## src/rtl/ps2_scan_receiver.sv

```systemverilog
// PS/2 device-to-host frame receiver producing a 3-byte scan-code history.
// Latency: o_valid/o_frame_err are registered one cycle after the filtered falling edge; no backpressure.
`timescale 1ns/1ps
module ps2_scan_receiver #(
    parameter int unsigned SYNC_STAGES    = 2,
    parameter int unsigned FILTER_LEN     = 8,
    parameter int unsigned TIMEOUT_CYCLES = 50000
) (
    input  logic        i_clk,
    input  logic        i_rst,
    input  logic        i_ps2_clk,
    input  logic        i_ps2_data,
    output logic [23:0] o_Data,
    output logic        o_valid,
    output logic        o_frame_err,
    output logic        o_busy
);

    localparam int unsigned TMO_W = $clog2(TIMEOUT_CYCLES + 1);

    typedef enum logic [1:0] {
        IDLE   = 2'd0,
        DATA   = 2'd1,
        PARITY = 2'd2,
        STOP   = 2'd3
    } state_t;

    logic [SYNC_STAGES-1:0] clk_sync_q;
    logic [SYNC_STAGES-1:0] data_sync_q;
    logic                   clk_s;
    logic                   data_s;

    logic                   filt_q;
    logic                   filt_d;
    logic                   filt_prev_q;
    logic [7:0]             filt_cnt_q;
    logic [7:0]             filt_cnt_d;
    logic                   fall;

    state_t                 state_q;
    state_t                 state_d;
    logic [2:0]             bit_cnt_q;
    logic [2:0]             bit_cnt_d;
    logic [7:0]             shift_q;
    logic [7:0]             shift_d;
    logic                   parity_q;
    logic                   parity_d;
    logic [23:0]            data_q;
    logic [23:0]            data_d;
    logic                   valid_q;
    logic                   valid_d;
    logic                   err_q;
    logic                   err_d;
    logic [TMO_W-1:0]       tmo_q;
    logic [TMO_W-1:0]       tmo_d;

    // Pins idle high, so the synchronizers reset to 1 to avoid a spurious fall.
    always_ff @(posedge i_clk or posedge i_rst) begin
        if (i_rst) begin
            clk_sync_q  <= '1;
            data_sync_q <= '1;
        end else begin
            clk_sync_q  <= {clk_sync_q[SYNC_STAGES-2:0], i_ps2_clk};
            data_sync_q <= {data_sync_q[SYNC_STAGES-2:0], i_ps2_data};
        end
    end

    assign clk_s  = clk_sync_q[SYNC_STAGES-1];
    assign data_s = data_sync_q[SYNC_STAGES-1];

    always_comb begin
        filt_d     = filt_q;
        filt_cnt_d = '0;
        if (clk_s != filt_q) begin
            if (filt_cnt_q == 8'(FILTER_LEN - 1)) begin
                filt_d = clk_s;
            end else begin
                filt_cnt_d = filt_cnt_q + 8'd1;
            end
        end
    end

    always_ff @(posedge i_clk or posedge i_rst) begin
        if (i_rst) begin
            filt_q      <= 1'b1;
            filt_prev_q <= 1'b1;
            filt_cnt_q  <= '0;
        end else begin
            filt_q      <= filt_d;
            filt_prev_q <= filt_q;
            filt_cnt_q  <= filt_cnt_d;
        end
    end

    assign fall = filt_prev_q & ~filt_q;

    always_comb begin
        state_d   = state_q;
        bit_cnt_d = bit_cnt_q;
        shift_d   = shift_q;
        parity_d  = parity_q;
        data_d    = data_q;
        valid_d   = 1'b0;
        err_d     = 1'b0;
        tmo_d     = (state_q == IDLE) ? '0 : tmo_q + TMO_W'(1);

        case (state_q)
            IDLE: begin
                if (fall) begin
                    if (!data_s) begin
                        state_d   = DATA;
                        bit_cnt_d = 3'd0;
                    end else begin
                        err_d = 1'b1;
                    end
                end
            end
            DATA: begin
                if (fall) begin
                    shift_d   = {data_s, shift_q[7:1]};
                    bit_cnt_d = bit_cnt_q + 3'd1;
                    if (bit_cnt_q == 3'd7) begin
                        state_d = PARITY;
                    end
                end
            end
            PARITY: begin
                if (fall) begin
                    parity_d = data_s;
                    state_d  = STOP;
                end
            end
            STOP: begin
                if (fall) begin
                    state_d = IDLE;
                    if (data_s && (^{shift_q, parity_q})) begin
                        data_d  = {data_q[15:0], shift_q};
                        valid_d = 1'b1;
                    end else begin
                        err_d = 1'b1;
                    end
                end
            end
            default: state_d = IDLE;
        endcase

        // A fall in the same cycle as expiry is a live bit, so it takes priority.
        if (fall) begin
            tmo_d = '0;
        end else if (state_q != IDLE && tmo_q == TMO_W'(TIMEOUT_CYCLES - 1)) begin
            state_d = IDLE;
            err_d   = 1'b1;
            tmo_d   = '0;
        end
    end

    always_ff @(posedge i_clk or posedge i_rst) begin
        if (i_rst) begin
            state_q   <= IDLE;
            bit_cnt_q <= '0;
            shift_q   <= '0;
            parity_q  <= 1'b0;
            data_q    <= '0;
            valid_q   <= 1'b0;
            err_q     <= 1'b0;
            tmo_q     <= '0;
        end else begin
            state_q   <= state_d;
            bit_cnt_q <= bit_cnt_d;
            shift_q   <= shift_d;
            parity_q  <= parity_d;
            data_q    <= data_d;
            valid_q   <= valid_d;
            err_q     <= err_d;
            tmo_q     <= tmo_d;
        end
    end

    assign o_Data      = data_q;
    assign o_valid     = valid_q;
    assign o_frame_err = err_q;
    assign o_busy      = (state_q != IDLE);

endmodule
```

## config.mk

```make
export PLATFORM = asap7
export DESIGN_NAME = ps2_scan_receiver
export DESIGN_NICKNAME = d
export VERILOG_FILES = /design/src/rtl/ps2_scan_receiver.sv
export SDC_FILE = /design/constraint.sdc
export NUM_CORES = 1
export LEC_CHECK = 0
export BUFFER_PORTS_ARGS = -buffer_cell BUFx2_ASAP7_75t_R
export CORE_ASPECT_RATIO = 0.6
export CORE_UTILIZATION = 55
export CORNER = TC
export CTS_BUF_LIST = BUFx8_ASAP7_75t_R
export CTS_CLUSTER_SIZE = 28
export DETAILED_ROUTE_END_ITERATION = 7
export PLACE_DENSITY = 0.79
export SYNTH_ARGS = -nofsm -noshare
export SYNTH_HDL_FRONTEND = slang
export SYNTH_SLANG_ARGS = --single-unit
```

## constraint.sdc

```tcl
# times in ps, capacitances in fF
create_clock -name i_clk -period 310 [get_ports i_clk]
set_input_delay 0 -clock i_clk [delete_from_list [all_inputs] [get_ports i_clk]]
set_output_delay 0 -clock i_clk [all_outputs]
set_load 5 [all_outputs]
```

* After elaboration in Yosys (flattened, before gate mapping)
Index checks and enable logic that the tools add are counted.
Word-level totals: register bits after elaboration 70, input port bits 4
Cells by class: $add $sub $neg 3, equality and inequality tests 10, muxes and demuxes 28, bitwise operators 2, reductions and logical operators 11
Operators with widths (number):
- 2-to-1 mux 16 bit | 3
- adder 16 x 1 -> 16 bit, second input constant | 1
- equality test 16 bit, second input constant | 1
- 2-to-1 mux 2 bit | 8
- 2-to-1 mux 8 bit | 2
- 2-to-1 mux 1 bit | 9
- 2-to-1 mux 3 bit | 3
- parity 9 bit | 1
- adder 8 x 1 -> 8 bit, second input constant | 1
- equality test 8 x 3 -> 1 bit, second input constant | 1
- one-hot mux 2 bit (4 select lines) | 1
- inequality test 2 bit, second input constant | 3
- one-hot mux 3 bit (2 select lines) | 1
- AND reduction 2 bit | 3
- equality test 2 bit, second input constant | 2
- AND reduction 4 bit | 1
- nonzero test 2 bit | 2
- adder 3 x 1 -> 3 bit, second input constant | 1
- equality test 3 bit, second input constant | 1
- AND reduction 3 bit | 1
- equality test 2 x 1 -> 1 bit, second input constant | 1
- logical AND 1 bit | 2
- zero test 2 bit | 1
- one-hot mux 1 bit (2 select lines) | 1
- other kinds (3) | 3

* Logic depth before layout (Yosys ltp)
Gate-level depths: netlist (run 1).
depth in word-level cells 7, depth in mapped cells 7

* Worst setup path after synthesis (run 1)
No wires, ideal clock.
path kind reg-to-reg, start reg tmo_q[0], end reg tmo_q[15], library setup time 18.5 ps, arrival 312.4 ps, slack -20.9 ps, stages on the path, launching flop included 7, path buffers 0, period minus slack after synthesis 330.9 ps, cells stage by stage DFFASRHQNx1 > OR4x2 > OR3x2 > OR4x2 > OR4x1 > XNOR2x1 > AND2x4
On the way: cells in the longest elaborated chain, start to end 4, elaborated cells on any way between the ends 6, classes of those cells 1 x add/sub; 1 x eq/ne; 3 x mux; 1 x reduce/logical
RTL lines:
- from (decl) | RTL line 54 | logic [TMO_W-1:0] tmo_q;
- from (signal assigned) | RTL line 175 | tmo_q <= tmo_d;
- adder 16 x 1 -> 16 bit / equality test 16 bit (equally long branches) | RTL line 105, 150
- 2-to-1 mux 16 bit / logical AND 1 bit (equally long branches) | RTL line 105, 150
- 2-to-1 mux 16 bit * | RTL line 150 | end else if (state_q != IDLE && tmo_q == TMO_W'(TIMEOUT_CYCLES - 1)) begin
- 2-to-1 mux 16 bit * | RTL line 148 | if (fall) begin
- net tmo_d[15] | RTL line 55 | logic [TMO_W-1:0] tmo_d;
Mark *: on every way through the listed nets, which the timed path passes. The rest lies on a longest branch. A chain may end at the register's enable or synchronous reset.

* Worst setup path after layout (run 1)
start reg tmo_q[2], end reg tmo_q[15]
The elaborated chain is that of the path after synthesis.

==> impl_metrics.tcl, run 1 <==
set metrics [dict create \
    hold_class "in -> async" \
    place_ws_ps 3.767 \
    grt_max_degree 36 \
    floorplan.die.height_um 9.232 \
    synth_area_um2 47.95 \
    cts-resized-gates 0 \
    p_leak_nw 44.68 \
    finalCriticalPeriod_ps 304.8 \
    fin_ws_ps 5.238 \
    final_util 0.7020 \
    cts_max_level 3 \
    clk_path_buf_depth 2 \
    skew_ps 2.752 \
    grt_pass1_vias 2973 \
    gp_congestion 0.5450 \
    via_per_inst 6.450 \
    tightestPinTransition_ps 161.4 \
    yosysWarnings 1 \
    yosysSeqAreaShare 0.5534 \
    clock_sinks 70 \
    start_kind "register" \
    slew-limit-headroom 0.4958 \
    route.detailed.drc 0 \
    netlist_instances 307 \
    die_w_um 14.05 \
    syn_area_per_cell_um2 0.1562 \
    finalSetupViolCount 0 \
    row_count 26 \
    status "finished, final reports clean" \
    final-hold-violation-count 0 \
    clk_latency_ps 52 \
    hold_ws_ps 15.98 \
    n_antenna_cell 0 \
    drt-total-wl_um 819 \
    cts_root_buf "BUFx8" \
    drtIter0Drc 52 \
    p_per_area_nw_per_um2 15840 \
    drive_gt1_frac 0.3206 \
    yosysUniqueCellTypes 27 \
    cts_buffers 9 \
    numPortBuffers 30 \
    start_util 0.5698 \
    wl_per_cell_um 1.645 \
    detail_route.first_pass.iterations 4 \
    rsz0062_at_grt "yes" \
    grt_pass1_wl_um 1360 \
    fmax_mhz 3281 \
    grtUsageTotal 0.08237 \
    ys_ff_latch 70 \
    slew_violations 0 \
    finalCritPeriodShare 0.9831 \
    ir_worst_vdd_v 0.009631 \
    nets 447 \
    detail-route-antenna-nets 0 \
    io_pins 31 \
    die-area_um2 129.7 \
    arrival_ps 341 \
    cp-end-kind "register" \
    drv_cap 0 \
    hpwl_um 611.7 \
    core_area_um2 84.16 \
    vias 3212 \
    grt_overflow 0 \
    required_ps 346 \
    worstSetupPathType "reg -> reg" \
    p_total_uw 935.7 \
    cts_tree "done" \
    fillCellCount 435 \
    crit_fanout 3 \
    clk_pin_slew_ps 15 \
    synthToLayoutAreaGrowth_pct 23.20 \
]
==> area by class of cell <==
type	instances	area (um^2)	share of cell area
clock buffers	10	1.750	0.02961
clock inverters	4	0.2041	0.003455
inverters	45	1.983	0.03356
multi-input cells	181	18.66	0.3159
flip-flops and latches	70	26.54	0.4492
well taps	52	1.516	0.02567
tie cells	70	3.062	0.05183
repair buffers	66	5.365	0.09082
==> registers in the layout (all words and copies together), names as in the netlist, 2 cells and up <==
signal,count
o_Data,24
tmo_q,16
filt_cnt_q,8
shift_q,8
bit_cnt_q,3
clk_sync_q,2
data_sync_q,2
state_q,2
==> synth_stat cells <==
| cell type | n | area share |
|---|---|---|
| XNOR2x1 | 2 | 0.0073 |
| AO21x1 | 2 | 0.0036 |
| AND4x1 | 3 | 0.0064 |
| INVx1 | 45 | 0.041 |
| OR4x2 | 2 | 0.0049 |
| OA21x2 | 32 | 0.068 |
| XNOR2x2 | 5 | 0.017 |
| OAI22x1 | 2 | 0.0061 |
| OR2x2 | 4 | 0.0073 |
| AND5x1 | 4 | 0.0097 |
| OR2x4 | 1 | 0.0024 |
| OR3x1 | 28 | 0.051 |
| OR3x2 | 1 | 0.0021 |
| NAND2x1 | 18 | 0.033 |
| BUFx3 | 1 | 0.0018 |
| AND2x4 | 1 | 0.0030 |
| BUFx2 | 9 | 0.014 |
| NOR2x1 | 5 | 0.0091 |
| AND2x2 | 8 | 0.015 |
| XOR2x2 | 9 | 0.030 |
| AND3x1 | 27 | 0.049 |
| DFFASRHQNx1 | 70 | 0.55 |
| OR4x1 | 4 | 0.0085 |
| OA211x2 | 1 | 0.0024 |
| AOI21x1 | 16 | 0.039 |
| TIEHIx1 | 1 | 0.00091 |
| OAI21x1 | 6 | 0.015 |
==> power by group <==
group | switching, mW | total [mW] | internal [mW]
Sequential | 0.0356 | 0.272 | 0.237
Clock | 0.0887 | 0.200 | 0.112
Combinational | 0.269 | 0.463 | 0.194
==> worst max-delay path, stage by stage (launching register included) <==
cell         delay, ps
DFFASRHQNx1         69
OR4x2               48
OR3x2               38
OR4x2               49
OR4x1               45
XNOR2x1             18
AND2x4              21
==> kinds of logic after synthesis <==
| kind of cell | share of synthesized area |
|---|---|
| flops | 0.5534 |
| other cells | 0.0009121 |
| buf+inv | 0.05655 |
| compound gates | 0.1338 |
| simple gates | 0.2013 |
| xor+xnor | 0.05412 |
==> final timing paths <==
| check | startpoint | slack (ps) | to | cells after the start |
|---|---|---|---|---|
| min | i_rst | 16 | tmo_q[11] | 4 |
| max in group asynchronous | i_rst | 203 | o_Data[19] | 5 |
| max reg2reg | tmo_q[2] | 5 | tmo_q[15] | 6 |
| min reg2reg | clk_sync_q[0] | 45 | clk_sync_q[1] | 1 |
| max | tmo_q[2] | 5 | tmo_q[15] | 6 |
| min in group i_clk | i_ps2_data | 19 | data_sync_q[0] | 5 |
==> per-stage QoR <==
stage / TNS, ps / cells / area, um^2
5_1_grt: -0.9713 / 498 / 59.08
3_3_place_gp: 0 / 474 / 56.40
4_1_cts: 0 / 498 / 59.08
2_1_floorplan: -46.16 / 376 / 51.04
3_5_place_dp: 0 / 474 / 56.40
6_report: 0 / 498 / 59.08
==> what timing repair did <==
| action | in CTS | in global routing |
|---|---|---|
| setup buffers | 0 | 0 |
| setup endpoints to repair | 0 | 1 |
| hold endpoints to repair | 25 | 0 |
| hold buffers | 10 | 0 |
==> routing by layer <==
layer / up-vias / track usage / wire length (um)
M3: 180 / 0.1596 / 405
M6: 0 / 0 / 0
M7: - / 0 / 0
M5: 0 / 0.01580 / 13
M1: 1213 / - / -
M2: 1800 / 0.1937 / 308
M4: 19 / 0.03621 / 91
==> placed cells by master, fill, tap and decap left out, types with 4 or more instances in the layout <==
cell type	n
DFFASRHQNx1	70
TIEHIx1	70
INVx1	46
BUFx2	40
OA21x2	32
OR3x1	28
AND3x1	27
BUFx3	23
NAND2x1	18
AOI21x1	16
BUFx8	10
XOR2x2	9
AND2x2	8
OAI21x1	6
XNOR2x2	5
NOR2x1	5
OR4x1	4
AND5x1	4
OR2x2	4
Power figures use the tool's default switching activity.
==> run 2, diff against run 1 <==
- BUFFER_PORTS_ARGS: -buffer_cell BUFx2_ASAP7_75t_R -> unset
- CAP_MARGIN: unset -> 30
- DONT_BUFFER_PORTS: unset -> 1
- PLACE_DENSITY: 0.79 -> 0.73
- clock period: 310 -> 336 ps (I/O delays scaled with it)
==> run 2 against run 1 <==
Net effect:
- combinational power is 19% lower
- clock skew is 0.060 ps higher
- global-route usage is 0.36 points lower
- clock power hardly changed
- maximum frequency is 6.2% lower
- power is 12% lower
- first-iteration DRC count is 110% higher
- via count is 3.3% lower
- largest cell class unchanged
==> impl_metrics.tcl, run 2 (same netlist as run 1, synthesis figures left out) <==
set metrics [dict create \
    cts_tree "done" \
    drv_cap 0 \
    via_per_inst 6.625 \
    detail_route.first_pass.iterations 4 \
    cp_slowest_cell "DFFASRHQNx1" \
    hold_class "in -> async" \
    route.detailed.drc 0 \
    skew_ps 2.812 \
    grt_pass1_vias 2609 \
    cts_root_buf "BUFx8" \
    worstSetupPathType "reg -> reg" \
    core_area_um2 84.16 \
    die-area_um2 129.7 \
    final_cell_area_um2 56.93 \
    path_delay_family "XOR/XNOR gates" \
    ir_worst_vdd_v 0.005593 \
    drt-total-wl_um 787 \
    synthToLayoutAreaGrowth_pct 18.73 \
    fmax_mhz 3078 \
    place_ws_ps 14.17 \
    clk_path_buf_depth 2 \
    p_leak_nw 40.37 \
    postCtsSetupRepairBufs 0 \
    numPortBuffers 0 \
    critPathBufInv 1 \
    start_kind "register" \
    nets 417 \
    fillCellCount 432 \
    clk_latency_ps 53 \
    cts_max_level 3 \
    critical_path.max_stage_delay_ps 65 \
    slew-limit-headroom 0.6949 \
    floorplan.die.height_um 9.232 \
    required_ps 371 \
    finalSetupTns_ps 0 \
    vias 3107 \
    drtIter0Drc 110 \
    grt_overflow 0 \
    final-hold-violation-count 0 \
    die_w_um 14.05 \
    finalCritPeriodShare 0.9669 \
    clk_pin_slew_ps 15 \
    slew_violations 0 \
    cts_buffers 9 \
    grt_pass1_wl_um 1293 \
    multi_input_area_um2 18.66 \
    dpl_cell_area_um2 53.65 \
    grt_max_degree 26 \
    gp_congestion 0.5569 \
    finalCriticalPeriod_ps 324.9 \
    crit_path_cell_trace "XNOR2x2, XNOR2x1, XNOR2x2, XNOR2x2, NOR2x1, BUFx6f, OA21x2" \
    clock_sinks 70 \
    start_util 0.5698 \
    status "finished, final reports clean" \
    arrival_ps 360 \
    fin_ws_ps 11.13 \
    rsz0062_at_grt "no" \
    seqCellArea_um2 26.54 \
    row_count 26 \
    wl_per_cell_um 1.678 \
    detail-route-antenna-nets 0 \
    hpwl_um 566.4 \
    grtUsageTotal 0.07876 \
    crit_fanout 25 \
    io_pins 31 \
    cp-end-kind "register" \
    p_per_area_nw_per_um2 14510 \
    largest_reg_flops 24 \
    finalSetupViolCount 0 \
    critPathMostFrequentCell "XNOR2x2" \
    n_antenna_cell 0 \
    mostFrequentLayoutCells "DFFASRHQNx1, TIEHIx1, INVx1, OA21x2, OR3x1" \
    drive_gt1_frac 0.2782 \
    tightestPinTransition_ps 97.62 \
]
==> run 2: worst paths after layout <==
check                         startpoint            end  slack (ps)  cells past startpoint
setup / recovery                parity_q     o_Data[19]          11                      7
hold / removal                     i_rst         filt_q          16                      5
setup reg to reg                parity_q     o_Data[19]          11                      7
hold reg to reg            clk_sync_q[0]  clk_sync_q[1]          48                      1
max in group asynchronous          i_rst   bit_cnt_q[1]         283                      5
min in group i_clk             i_ps2_clk  clk_sync_q[0]          16                      5
==> run 2: worst min-delay path, delay by kind of cell <==
kind / cells / cell delay (ps)
buffers and inverters: 5 / 92
==> run 2: final cells by class <==
cell class / instances / area share
clock buffer: 11 / 0.03380
tap: 52 / 0.02663
tie: 70 / 0.05378
inverter: 45 / 0.03483
sequential: 70 / 0.4661
multi-input combinational: 181 / 0.3278
timing repair buffer: 36 / 0.05250
clock inverter: 4 / 0.004609
==> run 2: metal layers <==
metal  vias to the layer above  wire length [um]  track usage
M1                        1155                 -            -
M2                        1747               316       0.1985
M3                         187               358       0.1357
M4                          18                97      0.04240
M5                           0                15      0.01548
M6                           0                 0            0
M7                           -                 0            0
==> run 2: repair_timing <==
action | in CTS | in global routing
hold buffers | 15 | 0
endpoints found under the hold margin | 28 | 0
gates resized for setup | 0 | 0
==> run 2: through the flow <==
step,power (mW),hold WS [ps],utilization,cells
2_1_floorplan,0.5885,-10.38,-,376
3_3_place_gp,0.6247,-10.34,0.6376,439
3_5_place_dp,0.6297,-10.33,0.6376,439
4_1_cts,0.8315,14.61,0.6765,469
5_1_grt,0.8472,14.04,0.6765,469
6_report,0.8259,15.79,0.6765,469
==> run 2: power breakdown <==
group	internal, mW	total, mW	switching, mW
Clock	0.114	0.200	0.0863
Sequential	0.218	0.250	0.0318
Combinational	0.153	0.375	0.223
Total	0.485	0.826	0.341
==> run 3, diff against run 2 <==
- clock period: 336 -> 350 ps (I/O delays scaled with it)
==> run 3 against run 2 <==
Net effect:
- register-to-register slack better by 9 ps
- clock-buffer cell count is 1 lower
- clock power is 8% lower
- clock skew is 0.099 ps higher
==> impl_metrics.tcl, run 3 (same netlist as run 1, synthesis figures left out) <==
set metrics [dict create \
    crit_fanout 5 \
    finalSetupTns_ps 0 \
    cts_tree "done" \
    grt_pass1_vias 2646 \
    hpwl_um 535.5 \
    drv_cap 0 \
    ir_worst_vdd_v 0.006978 \
    drtIter0Drc 41 \
    start_kind "register" \
    gp_congestion 0.5414 \
    finalSetupViolCount 0 \
    status "finished, final reports clean" \
    wl_per_cell_um 1.613 \
    drive_gt1_frac 0.2663 \
    slew_violations 0 \
    required_ps 386 \
    grt_overflow 0 \
    vias 3032 \
    grt_pass1_wl_um 1244 \
    grt_max_degree 31 \
    nets 412 \
    cts_max_level 3 \
    clk_pin_slew_ps 15 \
    worst-r2r-setup-slack_ps 20 \
    cts_buffers 9 \
    die-area_um2 129.7 \
    clk_path_buf_depth 2 \
    p_per_area_nw_per_um2 14080 \
    detail-route-antenna-nets 0 \
    drt-total-wl_um 750 \
    via_per_inst 6.520 \
    dp_cells 434 \
    cts_root_buf "BUFx8" \
    hold_class "in -> async" \
    fillCellCount 451 \
    cts-resized-gates 0 \
    worstSetupPathType "reg -> reg" \
    start_util 0.5698 \
    tightestPinTransition_ps 136.8 \
    row_count 26 \
    arrival_ps 366 \
    final-hold-violation-count 0 \
    reg2reg_to "tmo_q[15]" \
    cp_slowest_cell "DFFASRHQNx1" \
    finalCriticalPeriod_ps 330.2 \
    skew_ps 2.911 \
    finalCritPeriodShare 0.9433 \
    postCtsSetupRepairBufs 0 \
    slew-limit-headroom 0.5725 \
    core_area_um2 84.16 \
    p_leak_nw 39.38 \
    cp-end-kind "register" \
    io_pins 31 \
    die_w_um 14.05 \
    clock_sinks 70 \
    p_total_uw 793.7 \
    n_antenna_cell 0 \
    fmax_mhz 3029 \
    critPathMostFrequentCell "OR4x2" \
    ctsHoldBuffers 15 \
    largest_reg_flops 24 \
    grtUsageTotal 0.07613 \
    r2r-start "tmo_q[1]" \
    detail_route.first_pass.iterations 3 \
    critical_path.max_stage_delay_ps 74 \
    floorplan.die.height_um 9.232 \
    instances_no_fill 465 \
    route.detailed.drc 0 \
    rsz0062_at_grt "no" \
    mostFrequentLayoutCells "DFFASRHQNx1, TIEHIx1, INVx1, OA21x2, OR3x1" \
    worst_r2r_path_depth 6 \
    hold_ws_ps 12.99 \
    numPortBuffers 0 \
    clk_latency_ps 53 \
    crit_path_cell_trace "OR4x2, OR3x2, OR4x2, OR4x1, XNOR2x1, AND2x4" \
    synthToLayoutAreaGrowth_pct 17.51 \
]
[run 3: cell types whose count changed in the layout (fill, tap and decap cells not counted)]
cell    previous run  this run
BUFx3             20        16
BUFx8             11        10
BUFx6f             1         0
INVx1             44        46
[run 3: power by group]
part           switching [mW]  internal [mW]  total [mW]
registers              0.0383          0.210       0.248
logic                   0.217          0.143       0.361
clock network          0.0840          0.101       0.185
[run 3: routing by layer]
| layer | global-route usage | share of wire | wire [um] |
|---|---|---|---|
| M2 | 0.1938 | 0.40 | 302 |
| M3 | 0.1263 | 0.43 | 326 |
| M4 | 0.03683 | 0.14 | 104 |
| M5 | 0.02322 | 0.023 | 17 |
| M6 | 0 | 0 | 0 |
| M7 | 0 | 0 | 0 |
[run 3: critical path: cells and delay by family, from the launching register on]
kind	cells	cell delay [ps]
flip-flops	1	74
XOR/XNOR	1	17
AND/OR/NAND/NOR	5	221
[run 3: final cells by class]
cell class,count,area [um^2],area share
Timing Repair Buffer,31,2.493,0.04424
Clock buffer,10,1.750,0.03105
Clock inverter,6,0.3499,0.006210
Tap cell,52,1.516,0.02691
Multi-Input combinational cell,181,18.66,0.3312
Inverter,45,1.983,0.03519
Sequential cell,70,26.54,0.4709
Tie cell,70,3.062,0.05433
[run 3: how the worst max path moves through the flow]
stage                      endpoint  startpoint  cells after the start
after floorplan           tmo_q[15]    tmo_q[0]                      6
after global placement    tmo_q[15]    tmo_q[1]                      6
after detailed placement  tmo_q[15]    tmo_q[1]                      6
after CTS                 tmo_q[15]    tmo_q[1]                      6
after global routing      tmo_q[15]    tmo_q[1]                      6
final                     tmo_q[15]    tmo_q[1]                      6
[run 3: through the flow]
stage,utilization,worst slack (ps),area (um^2)
CTS,0.6696,22.45,56.35
detailed placement,0.6317,25.83,53.16
floorplan,-,19.09,50.97
global placement,0.6317,30.63,53.16
finish,0.6696,19.85,56.35
global route,0.6696,14.46,56.35
